### src/rtl/resp_fifo.sv
// Purpose: circular response buffer, p_depth entries, valid/ready on both sides.
// Latency: 1 cycle enqueue-to-dequeue (registered storage, no bypass).
// Backpressure: enq_rdy_o only reflects current occupancy, never a same-cycle dequeue.
// Ports: clk_i/rst_n_i, enq_{val,rdy,dat}, deq_{val,rdy,dat}.
module resp_fifo #(
  parameter int unsigned p_depth = 2,
  parameter int unsigned p_width = 8
) (
  input  logic               clk_i,
  input  logic               rst_n_i,
  input  logic               enq_val_i,
  output logic               enq_rdy_o,
  input  logic [p_width-1:0] enq_dat_i,
  output logic               deq_val_o,
  input  logic               deq_rdy_i,
  output logic [p_width-1:0] deq_dat_o
);

  localparam int unsigned PTR_W = (p_depth > 1) ? $clog2(p_depth) : 1;
  localparam int unsigned CNT_W = $clog2(p_depth + 1);

  logic [p_width-1:0] ent_q [p_depth];
  logic [PTR_W-1:0]   head_q, tail_q;
  logic [CNT_W-1:0]   count_q;
  logic               enq_fire, deq_fire;

  function automatic logic [PTR_W-1:0] ptr_inc(input logic [PTR_W-1:0] p);
    return (p == PTR_W'(p_depth - 1)) ? '0 : p + PTR_W'(1);
  endfunction

  assign enq_rdy_o = (count_q < CNT_W'(p_depth));
  assign deq_val_o = (count_q != '0);
  assign enq_fire  = enq_val_i && enq_rdy_o;
  assign deq_fire  = deq_val_o && deq_rdy_i;
  assign deq_dat_o = ent_q[head_q];

  // Entries are cleared on reset so the head reads as all-zero while empty
  // after reset.
  always_ff @(posedge clk_i or negedge rst_n_i) begin
    if (!rst_n_i) begin
      head_q  <= '0;
      tail_q  <= '0;
      count_q <= '0;
      for (int i = 0; i < int'(p_depth); i++) ent_q[i] <= '0;
    end else begin
      if (enq_fire) begin
        ent_q[tail_q] <= enq_dat_i;
        tail_q        <= ptr_inc(tail_q);
      end
      if (deq_fire) head_q <= ptr_inc(head_q);
      if (enq_fire && !deq_fire)      count_q <= count_q + CNT_W'(1);
      else if (!enq_fire && deq_fire) count_q <= count_q - CNT_W'(1);
    end
  end

endmodule

### config.mk
export PLATFORM = asap7
export DESIGN_NAME = resp_fifo
export DESIGN_NICKNAME = d
export VERILOG_FILES = /design/src/rtl/resp_fifo.sv
export SDC_FILE = /design/constraint.sdc
export NUM_CORES = 1
export LEC_CHECK = 0
export BUFFER_PORTS_ARGS = -buffer_cell BUFx2_ASAP7_75t_R
export CAP_MARGIN = 20
export CORE_MARGIN = 1
export CORE_UTILIZATION = 49
export CORNER = BC
export CTS_CLUSTER_SIZE = 25
export DETAILED_ROUTE_END_ITERATION = 12
export GPL_TIMING_DRIVEN = 0
export PLACE_DENSITY = 0.76
export SLEW_MARGIN = 15
export SYNTH_ARGS = -nofsm -noshare
export SYNTH_HDL_FRONTEND = slang
export SYNTH_SLANG_ARGS = --single-unit
### constraint.sdc
# times in ps, capacitances in fF
create_clock -name clk_i -period 140 [get_ports clk_i]
set_input_delay 7 -clock clk_i [delete_from_list [all_inputs] [get_ports clk_i]]
set_output_delay 7 -clock clk_i [all_outputs]
set_load 2 [all_outputs]
==> results of run 1 <==
[logic make-up after synthesis]
logic type	Yosys count	share of synthesized area, %
simple gates	31	18.3
compound gates	28	18.8
flops	20	51.2
buf+inv	15	8.17
xor+xnor	3	3.25
other cells	1	0.295
[per-layer routing]
metal | GRT usage (%) | part of all wire, % | wire [um]
M2 | 13.8 | 34 | 97
M3 | 13.6 | 51 | 143
M4 | 2.32 | 10 | 29
M5 | 2.52 | 3.9 | 11
M6 | 0 | 0 | 0
M7 | 0 | 0 | 0
[through the flow]
| step | util (%) | setup TNS (ps) | power, mW |
|---|---|---|---|
| 4_1_cts | 73.4 | -134 | 1.43 |
| 6_report | 75.8 | -169 | 1.49 |
| 5_1_grt | 75.8 | -245 | 1.54 |
| 3_3_place_gp | 62.7 | -11.1 | 1.15 |
| 3_5_place_dp | 62.7 | -12.0 | 1.16 |
| 2_1_floorplan | - | -26.7 | 1.01 |
[synthesized netlist by cell type]
cell type    number
DFFASRHQNx1      20
OA21x2           17
NAND2x1          10
NOR2x1           10
OR3x1             9
INVx1             8
AO21x1            7
BUFx2             3
AO21x2            2
BUFx6f            2
XOR2x2            2
AND2x2            1
AND3x1            1
AOI21x1           1
BUFx12f           1
BUFx3             1
OAI21x1           1
TIEHIx1           1
XNOR2x2           1
[flip-flops by register name (all words and copies together) (netlist names)]
register and cells:
tail_q 1, ent_q 16, head_q 1, count_q 2
[worst reg2reg max path: stages (launching register included)]
cell	delay [ps]
DFFASRHQNx1	49
BUFx6f	19
AND3x1	14
BUFx6f	15
BUFx6f	16
NOR2x1	7
AO21x1	13
[where the power goes]
| group | internal [mW] | switching, mW |
|---|---|---|
| logic | 0.532 | 0.363 |
| clock network | 0.0613 | 0.0675 |
| registers | 0.378 | 0.0892 |
[final cells by class]
| class | count | area, um^2 | area share [%] |
|---|---|---|---|
| tap | 40 | 1.17 | 5.22 |
| tie | 20 | 0.875 | 3.92 |
| buffer | 7 | 1.18 | 5.29 |
| clock buffer | 4 | 0.394 | 1.76 |
| multi-input combinational | 62 | 6.56 | 29.4 |
| sequential | 20 | 7.58 | 33.9 |
| timing repair buffer | 50 | 4.23 | 18.9 |
| inverter | 8 | 0.350 | 1.57 |
[timing repair]
action                     4_1_cts  5_1_grt
pin swaps                        0        3
hold buffers                    22        0
hold endpoints to repair        32        0
setup endpoints to repair       21       26
setup buffers                    4        1
gates resized for setup         18       11
cloned                           1        1
[path summary, 6_finish.rpt]
path / start / end / slack [ps] / cells after the start
worst min-delay path: rst_n_i / ent_q[5] / -1 / 3
worst min register to register: ent_q[0] / ent_q[0] / 50 / 2
worst max register to register: count_q[1] / ent_q[11] / -5 / 6
min in group clk_i: enq_dat_i[1] / ent_q[9] / 6 / 4
max in group asynchronous: rst_n_i / count_q[0] / 126 / 3
worst max-delay path: head_q / deq_dat_o[5] / -18 / 5
==> out/results.tsv, run 1 <==
metric	value	unit
outcome	finished with violations	
violations	hold timing, setup timing	
hpwl	188	um
synthTopCellsByArea	DFFASRHQNx1 (51%), OA21x2 (12%), NAND2x1 (5.9%)	
maxCapViolCount	0	
fillCellCount	142	
hp-class	input port to async pin	
avgSynthCellArea	0.151	um^2
root_buffer	BUFx2	
vias	1112	
rsz0062_at_grt	true	
setup_viol	16	
cp_max_fo	7	
hold_violations	3	
pin_count	22	
synth_cell_types	19	
start_kind	flop	
peakVddDrop	31300	uV
dpl_cell_area	18.5	um^2
cts_htree_levels	1	
wirelength	282	um
crit_chain	BUFx6f -> BUFx12f -> NAND2x1 -> OA21x2 -> BUFx3	
drc	0	
endpoint_kind	output port	
powerDensity	66700	nW/um^2
dp_slack	-3.81	ps
final_cells	211	
slowest_stage	DFFASRHQNx1	
syn_area	14.8	um^2
synth_seq_cells	20	
dieHeight	7.50	um
p_leak	11.9	nW
hold_ws	-1.09	ps
yosysTopAreaCellShare	51.2	%
final_cell_area	22.3	um^2
slowest_delay	45	ps
synth_top_cell_by_area	DFFASRHQNx1	
num_rows	20	
cts_tree	built	
clk-insertion-delay-late	34	ps
drive_gt1_share	55.0	%
wl_per_cell	1.34	um
path_clk_slew	25	ps
cts-buffers-inserted	3	
grt_max_degree	21	
num_antenna_cells	0	
slew_violations	0	
cp_top_family	flip-flops	
fin_crit_sh	113	%
drt_iter0_drc	23	
io_buffers	21	
grt_overflow	0	
viasPerCell	5.27	
fin_nets	184	
tightest_slew	62.8	ps
relSlewSlack	80.4	%
cts_sinks	20	
die_area	56.2	um^2
crit_required	133	ps
start_util	50.3	%
ant_nets	0	
synthCells	98	
die_w	7.50	um
fin_skew	2.49	ps
worstSetupPathType	flop to output port	
fin_ws	-18.2	ps
fp.coreArea	29.5	um^2
ys.warnings.count	1	
areaGrowthSynthToFinish	50.8	%
gp_congestion	0.467	
clk_path_buf_depth	2	
fmax	6320	MHz
fin_crit	158	ps
worstPathArrival	151	ps
grt_pass1_wl	479	um
dpl.cell_count	178	
path_buf_inv	3	
final_cell_mix	BUFx2 (38), DFFASRHQNx1 (20), TIEHIx1 (20)	
grt_usage	6.60	%
dr.pass1.iters	3	
ys_seq_area_share	51.2	%
grt_pass1_vias	1103	
layout_commonest_cell	BUFx2	
Power figures use the tool's default switching activity.
==> inputs of run 2 (changes only) <==
- REMOVE_ABC_BUFFERS: default -> 1
==> out/results.tsv, run 2 (synthesis gave the netlist of run 1 again) <==
metric	value	unit	change
slowest_delay	50	ps	+4 ps
grt_overflow	0		unchanged
dp_slack	-40.5	ps	-36.7 ps
slowest_stage	DFFASRHQNx1		
drt_iter0_drc	13		-43%
num_rows	20		unchanged
clk-insertion-delay-late	35	ps	about the same
relSlewSlack	80.7	%	+0.29 points
reg.largest.list	ent_q (16), count_q (2)		
p_switching	0.478	mW	-8.0%
fin_crit	154	ps	-3.77 ps
cts_htree_levels	1		unchanged
largest_reg_flops	16		unchanged
p_int	0.826	mW	-15%
final_cell_mix	BUFx2 (43), DFFASRHQNx1 (20), TIEHIx1 (20)		
num_antenna_cells	0		unchanged
violations	setup timing		
top_register	ent_q		
multi_input_area	6.36	um^2	-3.1%
clk_path_buf_depth	2		unchanged
drive_gt1_share	49.1	%	-5.9 points
hpwl	175	um	-6.8%
seqPwrFrac	34.3	%	+3.0 points
pin_count	22		unchanged
cts_tree	built		
fin_nets	178		-3.3%
power.share.switching	36.6	%	+1.8 points
hp-class	input port to flop		
worstSetupPathType	flop to output port		
endpoint_kind	output port		
path_clk_slew	27	ps	+2 ps
drc	0		unchanged
dieHeight	7.50	um	unchanged
worstPathArrival	147	ps	-4 ps
crit_required	133	ps	about the same
fmax	6470	MHz	+2.4%
dr.pass1.iters	2		-1
rsz0062_at_grt	true		
setup_tns	-109	ps	+59.8 ps
peakVddDrop	27300	uV	-13%
hold_violations	0		-3
fin_ws	-14.5	ps	+3.77 ps
outcome	finished with violations		
grt_pass1_wl	482	um	+0.63%
areaGrowthSynthToFinish	38.6	%	
wirelength	278	um	-1.4%
cts-buffers-inserted	3		unchanged
fin_skew	3.52	ps	+1.02 ps
wl_per_cell	1.36	um	+1.5%
cp_top_family	flip-flops		
seqCellArea	7.58	um^2	unchanged
fillCellCount	155		+9.2%
cts_sinks	20		unchanged
powerDensity	63500	nW/um^2	-4.9%
setup_viol	8		-8
grt_max_degree	21		unchanged
grt_usage	6.37	%	-0.23 points
tightest_slew	61.9	ps	-0.919 ps
final_cell_area	20.5	um^2	-8.1%
crit_chain	BUFx3 -> NAND2x1 -> OA21x2 -> BUFx3		
die_w	7.50	um	unchanged
fp.coreArea	29.5	um^2	unchanged
grt_pass1_vias	1157		+4.9%
io_buffers	21		unchanged
timing.critical_path.mode_cell	BUFx3		
p_clk_share	7.9	%	-0.7 points
fin_crit_sh	110	%	-2.7 points
start_kind	flop		
slew_violations	0		unchanged
gp_congestion	0.479		+2.5%
start_util	50.3	%	unchanged
dpl_cell_area	17.5	um^2	-5.3%
viasPerCell	5.42		+2.9%
vias	1112		unchanged
p_leak	9.86	nW	-17%
power_frac_comb	57.9	%	-2.1 points
ant_nets	0		unchanged
root_buffer	BUFx2		
maxCapViolCount	0		unchanged
path_buf_inv	2		-1
cp_max_fo	7		unchanged
layout_commonest_cell	BUFx2		
die_area	56.2	um^2	unchanged
==> run 2: area by class of cell <==
cell class / count / area share [%]
clock buffers: 3 / 1.07
clock inverters: 1 / 0.355
inverters: 8 / 1.70
multi-input cells: 63 / 31.0
flip-flops and latches: 20 / 36.9
well taps: 40 / 5.68
tie cells: 20 / 4.26
repair buffers: 50 / 19.0
==> run 2: final timing paths <==
check	startpoint	endpoint	slack [ps]	cells after the start
worst max-delay path	head_q	deq_dat_o[7]	-14	4
worst min-delay path	enq_dat_i[0]	ent_q[8]	7	4
worst max register to register	count_q[1]	ent_q[10]	6	3
worst min register to register	ent_q[5]	ent_q[5]	50	2
max in group asynchronous	rst_n_i	ent_q[14]	114	4
min in group asynchronous	rst_n_i	ent_q[2]	11	4
==> run 2: power by group through the flow <==
stage | combinational (mW) | clock [mW] | sequential, mW
final | 0.754 | 0.103 | 0.447
after global routing | 0.788 | 0.107 | 0.452
after detailed placement | 0.573 | 0 | 0.516
after CTS | 0.734 | 0.104 | 0.450
after global placement | 0.562 | 0 | 0.513
after floorplan | 0.438 | 0 | 0.503
==> run 2: routing by layer <==
| metal | wire (um) | track usage [%] |
|---|---|---|
| M4 | 30 | 2.10 |
| M6 | 0 | 0 |
| M2 | 97 | 13.1 |
| M7 | 0 | 0 |
| M3 | 141 | 13.7 |
| M5 | 8 | 2.07 |
==> run 2: what timing repair did <==
action | CTS | global route
setup buffers | 6 | 1
cloned | 0 | 1
hold buffers | 22 | 0
gates resized for setup | 8 | 1
pin swaps | 2 | 2
endpoints found under the hold margin | 33 | 0
endpoints found under the setup margin | 27 | 12
==> run 2: per-stage QoR <==
| step | hold slack (ps) | cells | power, mW | util, % |
|---|---|---|---|---|
| 3_3_place_gp | 16.7 | 171 | 1.08 | 59.4 |
| 2_1_floorplan | -9.90 | 110 | 0.941 | - |
| 3_5_place_dp | 16.3 | 171 | 1.09 | 59.4 |
| 6_report | 6.93 | 205 | 1.30 | 69.7 |
| 4_1_cts | 7.18 | 203 | 1.29 | 68.9 |
| 5_1_grt | 7.62 | 205 | 1.35 | 69.7 |
==> run 2: tightest hold or removal path: cells and delay by family <==
kind / cells / cell delay (ps)
buffers and inverters: 3 / 35
AO/OA/AOI/OAI: 1 / 14
